## src/rtl/vector_unpack.sv

```systemverilog
// vector_unpack: 5-bit word to 3-bit symbol unpacker, MSB-first.
// Optional residue flush with zero padding under VECTOR_UNPACK_FLUSH_EN.
module vector_unpack (
  input  logic       clk,
  input  logic       rst_n,
  input  logic [4:0] in_data,
  input  logic       in_valid,
  output logic       in_ready,
  output logic [2:0] out_data,
  output logic       out_valid,
  input  logic       out_ready,
`ifdef VECTOR_UNPACK_FLUSH_EN
  input  logic       flush,
  output logic       out_pad,
`endif
  output logic [3:0] fill
);
  logic [7:0] sbuf, sbuf_n, sh;
  logic [3:0] cnt, cnt_n, cnt_sh;
  logic       pad, in_x, out_x;
`ifdef VECTOR_UNPACK_FLUSH_EN
  assign pad      = flush && (cnt == 4'd1 || cnt == 4'd2);
  assign out_pad  = pad;
  assign in_ready = cnt <= 4'd3 && !flush;
`else
  assign pad      = 1'b0;
  assign in_ready = cnt <= 4'd3;
`endif
  assign out_valid = cnt >= 4'd3 || pad;
  assign out_data  = sbuf[7:5];
  assign fill      = cnt;
  // Output shift is applied before the append so a word lands right behind the surviving bits.
  always_comb begin
    out_x  = out_valid && out_ready;
    in_x   = in_valid && in_ready;
    sh     = out_x ? (pad ? 8'd0 : sbuf << 3) : sbuf;
    cnt_sh = out_x ? (pad ? 4'd0 : cnt - 4'd3) : cnt;
    sbuf_n = in_x ? sh | ({in_data, 3'b000} >> cnt_sh) : sh;
    cnt_n  = in_x ? cnt_sh + 4'd5 : cnt_sh;
  end
  always_ff @(posedge clk or negedge rst_n) begin
    if (!rst_n) begin
      sbuf <= 8'd0;
      cnt  <= 4'd0;
    end else begin
      sbuf <= sbuf_n;
      cnt  <= cnt_n;
    end
  end
endmodule

```

## config.mk

```make
export PLATFORM = asap7
export DESIGN_NAME = vector_unpack
export DESIGN_NICKNAME = d
export VERILOG_FILES = /design/src/rtl/vector_unpack.sv
export SDC_FILE = /design/constraint.sdc
export NUM_CORES = 1
export LEC_CHECK = 0
export ABC_AREA = 0
export BUFFER_PORTS_ARGS = -buffer_cell BUFx2_ASAP7_75t_R
export CAP_MARGIN = 25
export CORE_MARGIN = 2
export CORE_UTILIZATION = 34
export CORNER = BC
export DETAILED_ROUTE_END_ITERATION = 10
export SYNTH_ARGS = -nofsm -noshare
export SYNTH_HDL_FRONTEND = slang
export SYNTH_SLANG_ARGS = --single-unit
```

## constraint.sdc

```tcl
# times in ps, capacitances in fF
create_clock -name clk -period 180 [get_ports clk]
set_input_delay 18 -clock clk [delete_from_list [all_inputs] [get_ports clk]]
set_output_delay 18 -clock clk [all_outputs]
set_load 5 [all_outputs]
```

==> metrics.md, run 1 <==
| Metric | Value |
|---|---|
| Status | `finished, violations left` |
| Failing checks | `negative hold slack, negative setup slack` |
| Final Skew | `1.69 ps` |
| Final antenna-violating net count | `0` |
| WHS | `-0.114 ps` |
| Max Cap Viol | `0` |
| Port Buffer Count | `17` |
| Via count | `1,223` |
| Final HPWL DP | `264 um` |
| Worst-Margin Slew | `41.6 ps` |
| Buf/Inv on CP | `0` |
| Clk buf depth | `2` |
| Cell family with most CP delay | `compound AO/OA/AOI/OAI gates` |
| Combinational share of power | `0.745` |
| Seq pwr share | `0.201` |
| Final Max Tran Viols | `0` |
| Area post-placement | `17.5 um^2` |
| Ratio of cells with drive above 1 in the final layout | `0.494` |
| Internal | `0.583 mW` |
| I/O pin count | `18` |
| Final worst slack | `-4.73 ps` |
| Synth cell types | `29` |
| Post-Synthesis Cells | `107` |
| Vias in the first global route | `1,118` |
| Area share of the largest cell type after synthesis | `0.329` |
| Slew margin rel. | `0.870` |
| Routed length per instance | `1.60 um` |
| Flops & latches, synth | `12` |
| Ys Warns | `1` |
| TritonCTS Sinks | `12` |
| Via-per-instance ratio | `6.12` |
| H-tree levels | `1` |
| CP Capture Type | `register` |
| Area grow syn2layout | `36.5%` |
| RSZ-0062 raised after global routing | `true` |
| DRT iter0 DRCs | `31` |
| Worst min-delay path class | `primary input to async pin` |
| Largest net degree at the start of global routing | `13` |
| Drt pass-1 iters | `3` |
| Post-synthesis compound-gate area fraction | `0.279` |
| Die W | `10.4 um` |
| GRT overflow | `0` |
| Pwr/cell area | `54,300 nW/um^2` |
| Hold Vio Cnt, Final | `1` |
| Setup_tns | `-9.16 ps` |
| # setup viols final | `3` |
| Net switching power | `0.441 mW` |
| Ant. Diodes | `0` |
| XOR/XNOR share of the synthesized area | `0.0232` |
| Net Sw Frac | `0.431` |
| Mapped cell area | `13.8 um^2` |
| Clk root buf | `BUFx2` |
| Die footprint | `108 um^2` |
| CP dominant cell by count | `AO32x1` |
| CP max stage cell | `DFFASRHQNx1` |
| Initial core utilization | `0.352` |
| Simple-Gate Fraction of Synth Area | `0.259` |
| Startpoint types | `register` |
| Post-synth top area cell | `DFFASRHQNx1` |
| Post-Layout Inst Area | `18.9 um^2` |
| CTS tree | `built` |
| CP cell instances | `AND2x4 > OR4x2 > AO33x2 > AO32x1 > AO32x1` |
| Adder-cell share of the synthesized area | `0` |
| Clk Latency, worst-skew pair | `30 ps` |
| Period utilization | `1.03` |
| Fill cells | `226` |
| Final wirelength | `319 um` |
| Worst-path clk slew | `16 ps` |
| First-pass GRT wire length | `518 um` |
| Overall routing resource usage | `0.0365` |
| Sequential area share after synthesis | `0.329` |
| DRC errors left | `0` |
| Arrival time at the worst endpoint | `211 ps` |
| Critical Path Max Stage Delay | `50 ps` |
| Clock network power share | `0.054` |
| Synth top area cells | `DFFASRHQNx1 33%, AO32x1 6.8%, AND3x1 6.3%` |
| Routability congestion estimate | `0.477` |
| Critical Path Fanout Max | `4` |
| Leak Pwr | `10.1 nW` |
| Critical path class | `register to register` |
| CTS buffer count | `3` |
| Core area | `39.2 um^2` |
| Largest family of logic cells by synthesized area | `compound AO/OA/AOI/OAI gates` |
| Max Clock Freq | `5410 MHz` |
| Site Rows | `23` |
| Total Nets Final | `165` |
| Syn Area/Cell | `0.129 um^2` |
| Post-route minimum period | `185 ps` |
| Critical Path RT | `206 ps` |
| Die Height | `10.4 um` |
| VDD IR-drop max | `9040 uV` |
[final cells by class]
cell class,instances,area (um^2),area share
Multi-Input combinational cell,74,8.09,0.429
Tap cell,46,1.34,0.0712
Sequential cell,12,4.55,0.241
Tie cell,12,0.525,0.0278
Timing Repair Buffer,42,3.59,0.190
Inverter,11,0.539,0.0286
Clock buffer,3,0.219,0.0116
[cells in the mapped netlist, drive strengths merged]
cell type  number
AO221           5
OA21            4
AND4            1
BUF            10
AOI21           1
OR3             3
AO32            8
NAND3           2
AND2            8
NAND2           7
OAI21           2
AO211           1
AND3           10
AO33            1
OR2             3
DFFASRHQN      12
XNOR2           2
OA211           1
OAI22           1
AO21            9
OR4             1
TIEHI           1
INV            11
NOR2            3
[layer usage]
metal,wire [um],global-route usage,vias up,share of wire
M4,26,0.00960,13,0.082
M7,0,0,-,0
M6,0,0,0,0
M1,-,-,468,-
M3,162,0.0746,73,0.51
M5,11,0.0144,0,0.034
M2,119,0.0778,669,0.37
[final timing paths]
check | start | endpoint | slack (ps) | depth (start not counted)
max | fill[2] | sbuf[3] | -5 | 5
min | rst_n | sbuf[6] | -0.1 | 2
max reg2reg | fill[2] | sbuf[3] | -5 | 5
max in group asynchronous | rst_n | fill[0] | 170 | 2
min in group clk | in_data[0] | sbuf[0] | 5 | 2
min reg2reg | sbuf[1] | sbuf[1] | 48 | 2
[what timing repair did]
| item | 4_1_cts | 5_1_grt |
|---|---|---|
| cloned | 1 | 0 |
| resized for setup | 5 | 5 |
| hold buffers | 2 | 0 |
| pin swaps | 9 | 4 |
| hold endpoints to repair | 13 | 0 |
| endpoints found under the setup margin | 6 | 9 |
| setup buffers | 2 | 4 |
[power groups by stage]
stage | Combinational [mW] | Sequential, mW | Clock (mW)
floorplan | 0.569 | 0.195 | 0
CTS | 0.724 | 0.206 | 0.0548
global placement | 0.698 | 0.207 | 0
global route | 0.793 | 0.209 | 0.0590
finish | 0.763 | 0.206 | 0.0550
detailed placement | 0.698 | 0.209 | 0
[flip-flops by register name, summed over array words and instances, names as in the netlist]
register and count:
sbuf 8, fill 4
[per-stage QoR]
stage | power (mW) | hold WS (ps) | setup WS (ps) | cells | util
detailed placement | 0.907 | 22.6 | -5.83 | 188 | 0.447
global route | 1.06 | 1.56 | -7.36 | 200 | 0.480
global placement | 0.905 | 22.7 | -4.13 | 188 | 0.447
finish | 1.02 | -0.114 | -4.73 | 200 | 0.480
floorplan | 0.764 | 1.10 | -10.2 | 118 | -
CTS | 0.985 | 0.931 | -3.38 | 196 | 0.465
[worst register-to-register path, stage delays in order, from the launching register on]
cell	delay (ps)
DFFASRHQNx1	50
AND2x4	20
OR4x2	33
AO33x2	31
AO32x1	24
AO32x1	23
[cell usage in the layout (no fill, tap or decap), drive strengths merged]
master / n
OR3: 3
NOR2: 3
AND4: 1
OA211: 1
AND3: 10
BUF: 45
AO33: 1
XNOR2: 2
OAI21: 3
OR4: 1
AO21: 9
OA21: 4
AO221: 5
AO211: 1
AOI21: 1
AO32: 8
INV: 11
AND2: 8
NAND3: 2
DFFASRHQN: 12
TIEHI: 12
OAI22: 1
OR2: 3
NAND2: 7
[logic make-up (layout without fill, tap and decap cells)]
kind of cell    after synthesis  count (layout)
other cells                   1              12
compound gates               33              34
xor+xnor                      2               2
buf+inv                      21              56
simple gates                 38              38
flops                        12              12
Note: power is estimated with default switching activity, not from simulation.
==> run 2: changes to the inputs <==
==> constraint.sdc (replaced) <==
# times in ps, capacitances in fF
create_clock -name clk -period 230 [get_ports clk]
set_input_delay 23 -clock clk [delete_from_list [all_inputs] [get_ports clk]]
set_output_delay 23 -clock clk [all_outputs]
set_load 5 [all_outputs]
==> run 2 against run 1 <==
  * The run now ends clean
  * Sequential power fell by 18%
  * Worst setup slack improved by 30 ps
  * Register-to-register slack improved by 30 ps
  * Cell area fell by 12%
  * Die area did not move
  * Maximum frequency fell by 9.6%
  * Final cell count fell by 11%
  * Via count fell by 12%
  * Largest cell class unchanged
==> metrics.md, run 2 (synthesized netlist as in run 1, its figures left out) <==
| Metric | Value |
|---|---|
| Leak Pwr | `8.10 nW (-20%)` |
| Pwr/cell area | `42,500 nW/um^2 (-22%)` |
| Startpoint types | `register` |
| Worst flop-to-flop path endpoint | `sbuf[3]` |
| Final Skew | `1.34 ps (-0.355 ps)` |
| Routability congestion estimate | `0.477 (-0.10%)` |
| Clk buf depth | `2 (unchanged)` |
| Worst-Margin Slew | `60.4 ps (+18.8 ps)` |
| GRT overflow | `0 (unchanged)` |
| Worst min-delay path class | `primary input to async pin` |
| Via count | `1,071 (-12%)` |
| Number of flip-flops in the largest register | `8 (unchanged)` |
| Initial core utilization | `0.352 (unchanged)` |
| Period utilization | `0.889 (-0.138)` |
| Worst r2r path cells | `5 (unchanged)` |
| # setup viols final | `0 (-3)` |
| H-tree levels | `1 (unchanged)` |
| First-pass GRT wire length | `481 um (-7.1%)` |
| Slew margin rel. | `0.811 (-0.0587)` |
| Die Height | `10.4 um (unchanged)` |
| Overall routing resource usage | `0.0346 (-0.00192)` |
| Final HPWL DP | `247 um (-6.6%)` |
| Final Max Tran Viols | `0 (unchanged)` |
| Combinational share of power | `0.670 (-0.075)` |
| DRT iter0 DRCs | `62 (+100%)` |
| Clock network power share | `0.091 (+0.037)` |
| Drt pass-1 iters | `2 (-1)` |
| Crit Reg-Reg Startpoint | `fill[0]` |
| Setup bufs post-CTS | `0 (-2)` |
| Via-per-instance ratio | `5.98 (-2.2%)` |
| Net switching power | `0.319 mW (-28%)` |
| VDD IR-drop max | `5890 uV (-35%)` |
| Critical path class | `register to register` |
| TritonCTS Sinks | `12 (unchanged)` |
| Total Nets Final | `143 (-13%)` |
| Final worst slack | `25.6 ps (+30.4 ps)` |
| Most flops, register | `sbuf` |
| Routed length per instance | `1.66 um (+4.4%)` |
| Critical Path Fanout Max | `9 (+5)` |
| Max Cap Viol | `0 (unchanged)` |
| Post-route minimum period | `204 ps (+19.6 ps)` |
| Arrival time at the worst endpoint | `231 ps (+21 ps)` |
| Largest net degree at the start of global routing | `13 (unchanged)` |
| Status | `complete, no violations` |
| Die footprint | `108 um^2 (unchanged)` |
| Area grow syn2layout | `20.6%` |
| Ant. Diodes | `0 (unchanged)` |
| Internal | `0.388 mW (-33%)` |
| Port Buffer Count | `17 (unchanged)` |
| CP Capture Type | `register` |
| Hold Vio Cnt, Final | `0 (-1)` |
| Die W | `10.4 um (unchanged)` |
| CTS buffer count | `3 (unchanged)` |
| Post-place setup slack | `29.9 ps (+35.7 ps)` |
| FF-to-FF setup slack | `26 ps (+30 ps)` |
| Final wirelength | `298 um (-6.6%)` |
| Vias in the first global route | `994 (-11%)` |
| DRC errors left | `0 (unchanged)` |
| Commonest non-fill, non-tap cell in the layout | `BUFx2` |
| Clk root buf | `BUFx2` |
| Seq pwr share | `0.239 (+0.038)` |
| Net Sw Frac | `0.451 (+0.0204)` |
| Setup_tns | `0 ps (+9.16 ps)` |
| Worst-path clk slew | `18 ps (+2 ps)` |
| Ratio of cells with drive above 1 in the final layout | `0.368 (-0.125)` |
| Final antenna-violating net count | `0 (unchanged)` |
| Site Rows | `23 (unchanged)` |
| Most frequent cells in the layout | `21 x BUFx2, 12 x DFFASRHQNx1, 12 x TIEHIx1, 10 x AND3x1, 9 x AO21x1` |
| I/O pin count | `18 (unchanged)` |
| CTS tree | `built` |
| RSZ-0062 raised after global routing | `false` |
| Max Clock Freq | `4890 MHz (-9.6%)` |
| Core area | `39.2 um^2 (unchanged)` |
| Clk Latency, worst-skew pair | `30 ps (about the same)` |
| Critical Path RT | `257 ps (+51 ps)` |
## run 2: cell types whose count changed in the layout (fill, tap and decap cells not counted), moves of 2 or more
cell	before	now
AND3x1	8	10
BUFx6f	3	0
AO21x2	2	0
BUFx3	21	3
AO21x1	7	9
## run 2: worst max path at each step
stage,startpoint,endpoint,cells past startpoint
after floorplan,fill[3],sbuf[3],6
after global placement,fill[0],sbuf[3],5
after detailed placement,fill[0],sbuf[3],5
after CTS,fill[0],sbuf[3],5
after global routing,fill[0],sbuf[3],5
final,fill[0],sbuf[3],5
## run 2: per-stage QoR
stage	power [mW]	area [um^2]	std cells	util	hold WS (ps)
2_1_floorplan	0.597	14.3	118	-	6.10
3_3_place_gp	0.643	16.2	174	0.412	27.5
3_5_place_dp	0.644	16.2	174	0.412	27.5
4_1_cts	0.709	16.7	179	0.424	4.36
5_1_grt	0.734	16.7	179	0.424	5.43
6_report	0.708	16.7	179	0.424	4.59
## run 2: worst max-delay path, stage by stage, from the launching register on
cell and delay [ps]:
DFFASRHQNx1 64, INVx2 20, OR3x1 40, AO32x1 32, OR3x1 21, AO32x1 23
## run 2: repair_timing
item / 4_1_cts / 5_1_grt
hold buffers: 1 / 0
hold endpoints to repair: 12 / 0
gates resized for setup: 0 / 0
## run 2: per-layer routing
layer  part of all wire  vias up  wire length [um]  global-route usage
M1                    -      422                 -                   -
M2                 0.32      577                96              0.0662
M3                 0.51       59               152              0.0729
M4                 0.11       13                33              0.0118
M5                0.050        0                15              0.0167
M6                    0        0                 0                   0
M7                    0        -                 0                   0
## run 2: area by class of cell
class                   count  area, um^2
fillers                   199        22.6
inverters                  11       0.525
multi-input cells          73        7.74
tie cells                  12       0.525
clock buffers               4       0.394
well taps                  46        1.34
flip-flops and latches     12        4.55
repair buffers             21        1.57
## run 2: power by group through the flow
| stage | sequential [mW] | clock, mW | combinational [mW] |
|---|---|---|---|
| finish | 0.169 | 0.0646 | 0.474 |
| global route | 0.172 | 0.0678 | 0.494 |
| CTS | 0.169 | 0.0651 | 0.475 |
| detailed placement | 0.171 | 0 | 0.472 |
| global placement | 0.170 | 0 | 0.473 |
| floorplan | 0.153 | 0 | 0.444 |
==> run 3: changes to the inputs <==
--- a/config.mk
+++ b/config.mk
@@ -12,6 +12,7 @@
 export CORE_UTILIZATION = 34
 export CORNER = BC
 export DETAILED_ROUTE_END_ITERATION = 10
+export REMOVE_ABC_BUFFERS = 1
 export SYNTH_ARGS = -nofsm -noshare
 export SYNTH_HDL_FRONTEND = slang
 export SYNTH_SLANG_ARGS = --single-unit
==> run 3 against run 2 <==
  * Non-clock buffer count did not move
  * Core utilization stayed put
  * Sequential cell count unchanged
  * Count of clock-buffer cells in the layout did not move
  * Hold slack worse by 0.30 ps
  * Critical path type unchanged
  * Largest power group unchanged
==> metrics.md, run 3 (synthesized netlist as in run 1, its figures left out) <==
| Metric | Value |
|---|---|
| Status | `complete, no violations` |
| CTS buffer count | `3 (unchanged)` |
| Port Buffer Count | `17 (unchanged)` |
| TritonCTS Sinks | `12 (unchanged)` |
| Worst-Margin Slew | `64.2 ps (+3.84 ps)` |
| Die W | `10.4 um (unchanged)` |
| Drt pass-1 iters | `3 (+1)` |
| Fill cells | `211 (+6.0%)` |
| Setup bufs post-CTS | `0 (unchanged)` |
| Largest net degree at the start of global routing | `13 (unchanged)` |
| DRT iter0 DRCs | `35 (-44%)` |
| Via count | `1,085 (+1.3%)` |
| Clk Latency, worst-skew pair | `31 ps (about the same)` |
| Die footprint | `108 um^2 (unchanged)` |
| Most flops, register | `sbuf` |
| VDD IR-drop max | `6480 uV (+10%)` |
| CTS tree | `built` |
| M3 WL | `143 um (-5.9%)` |
| Clk root buf | `BUFx2` |
| Worst r2r path cells | `5 (unchanged)` |
| Period utilization | `0.894 (+0.00522)` |
| M4 WL | `31 um (-6.1%)` |
| Highest Signal Layer | `M5` |
| Critical Path RT | `257 ps (about the same)` |
| Area taken by flip-flops and latches | `4.55 um^2 (unchanged)` |
| Via-per-instance ratio | `6.06 (+1.3%)` |
| Vias in the first global route | `1,008 (+1.4%)` |
| Overall routing resource usage | `0.0363 (+0.00172)` |
| M2 WL | `127 um (+32%)` |
| CTS resizes | `0 (unchanged)` |
| Final Max Tran Viols | `0 (unchanged)` |
| Final HPWL DP | `250 um (+1.2%)` |
| Area grow syn2layout | `20.6% (unchanged)` |
| Routed length per instance | `1.73 um (+3.7%)` |
| CP Capture Type | `register` |
| H-tree levels | `1 (unchanged)` |
| Core area | `39.2 um^2 (unchanged)` |
| Max Clock Freq | `4860 MHz (-0.58%)` |
| Ratio of cells with drive above 1 in the final layout | `0.368 (unchanged)` |
| First-pass GRT wire length | `501 um (+4.2%)` |
| RSZ-0062 raised after global routing | `false` |
| Final Skew | `2.69 ps (+1.35 ps)` |
| Critical path class | `register to register` |
| Pwr/cell area | `42,500 nW/um^2 (about the same)` |
| Hold Vio Cnt, Final | `0 (unchanged)` |
| Worst flop-to-flop path endpoint | `sbuf[3]` |
| Setup_tns | `0 ps (unchanged)` |
| Critical Path Fanout Max | `9 (unchanged)` |
| Routability congestion estimate | `0.499 (+4.7%)` |
| Die Height | `10.4 um (unchanged)` |
| Ant. Diodes | `0 (unchanged)` |
| Commonest non-fill, non-tap cell in the layout | `BUFx2` |
| Post-route minimum period | `206 ps (+1.20 ps)` |
| Leak Pwr | `8.10 nW (unchanged)` |
| Arrival time at the worst endpoint | `232 ps (about the same)` |
| Max Cap Viol | `0 (unchanged)` |
| Total Nets Final | `143 (unchanged)` |
| Crit Reg-Reg Startpoint | `fill[0]` |
| Slew margin rel. | `0.799 (-0.0120)` |
| Initial core utilization | `0.352 (unchanged)` |
| # setup viols final | `0 (unchanged)` |
| I/O pin count | `18 (unchanged)` |
| Most frequent cells in the layout | `21 x BUFx2, 12 x DFFASRHQNx1, 12 x TIEHIx1, 10 x AND3x1, 9 x AO21x1` |
| Startpoint types | `register` |
| Site Rows | `23 (unchanged)` |
| FF-to-FF setup slack | `24 ps (about the same)` |
| Worst min-delay path class | `primary input to async pin` |
| Final antenna-violating net count | `0 (unchanged)` |
| Clk buf depth | `2 (unchanged)` |
| Area used by multi-input combinational logic | `7.74 um^2 (unchanged)` |
| Number of flip-flops in the largest register | `8 (unchanged)` |
| GRT overflow | `0 (unchanged)` |
| WHS | `4.29 ps (-0.301 ps)` |
| Final wirelength | `309 um (+3.7%)` |
| Worst-path clk slew | `19 ps (about the same)` |
| CTS hold repair buffers | `1 (unchanged)` |
| DRC errors left | `0 (unchanged)` |
## run 3: cell counts in the layout (fill, tap and decap cells not counted)
Identical to the previous run, type by type.
## run 3: worst max-delay path: stages, from the launching register on
cell,delay (ps)
DFFASRHQNx1,65
INVx2,20
OR3x1,39
AO32x1,32
OR3x1,20
AO32x1,23
## run 3: report_power, final
| group | leakage [nW] | switching [mW] | internal (mW) | total (mW) |
|---|---|---|---|---|
| Sequential | 1.36 | 0.0375 | 0.132 | 0.170 |
| Clock | 0.283 | 0.0287 | 0.0370 | 0.0658 |
| Combinational | 6.45 | 0.252 | 0.219 | 0.471 |
## run 3: per-stage QoR
stage                     worst slack, ps  utilization  instance area [um^2]  total power, mW  std cells
after CTS                            27.1        0.424                  16.7            0.712        179
after floorplan                      25.0            -                  13.3            0.551        108
after detailed placement             30.9        0.412                  16.2            0.645        174
after global placement               34.0        0.412                  16.2            0.641        174
final                                24.4        0.424                  16.7            0.707        179
after global routing                 21.2        0.424                  16.7            0.736        179
## run 3: how the worst max path moves through the flow
stage          slack, ps      end     from
2_1_floorplan         25  sbuf[3]  fill[3]
3_5_place_dp          31  sbuf[3]  fill[0]
5_1_grt               21  sbuf[3]  fill[0]
4_1_cts               27  sbuf[3]  fill[0]
3_3_place_gp          34  sbuf[3]  fill[0]
6_report              24  sbuf[3]  fill[0]
## run 3: cell type report
| cell class | instances | area share |
|---|---|---|
| Tap cell | 46 | 0.0806 |
| Clock buffer | 4 | 0.0236 |
| Timing Repair Buffer | 21 | 0.0946 |
| Multi-Input combinational cell | 73 | 0.465 |
| Tie cell | 12 | 0.0315 |
| Sequential cell | 12 | 0.273 |
| Inverter | 11 | 0.0315 |
## run 3: layer usage
metal  GRT usage  up-vias
M7             0        -
M6             0        0
M5        0.0114        0
M4        0.0192        8
M3        0.0662       62
M2        0.0806      593
M1             -      422
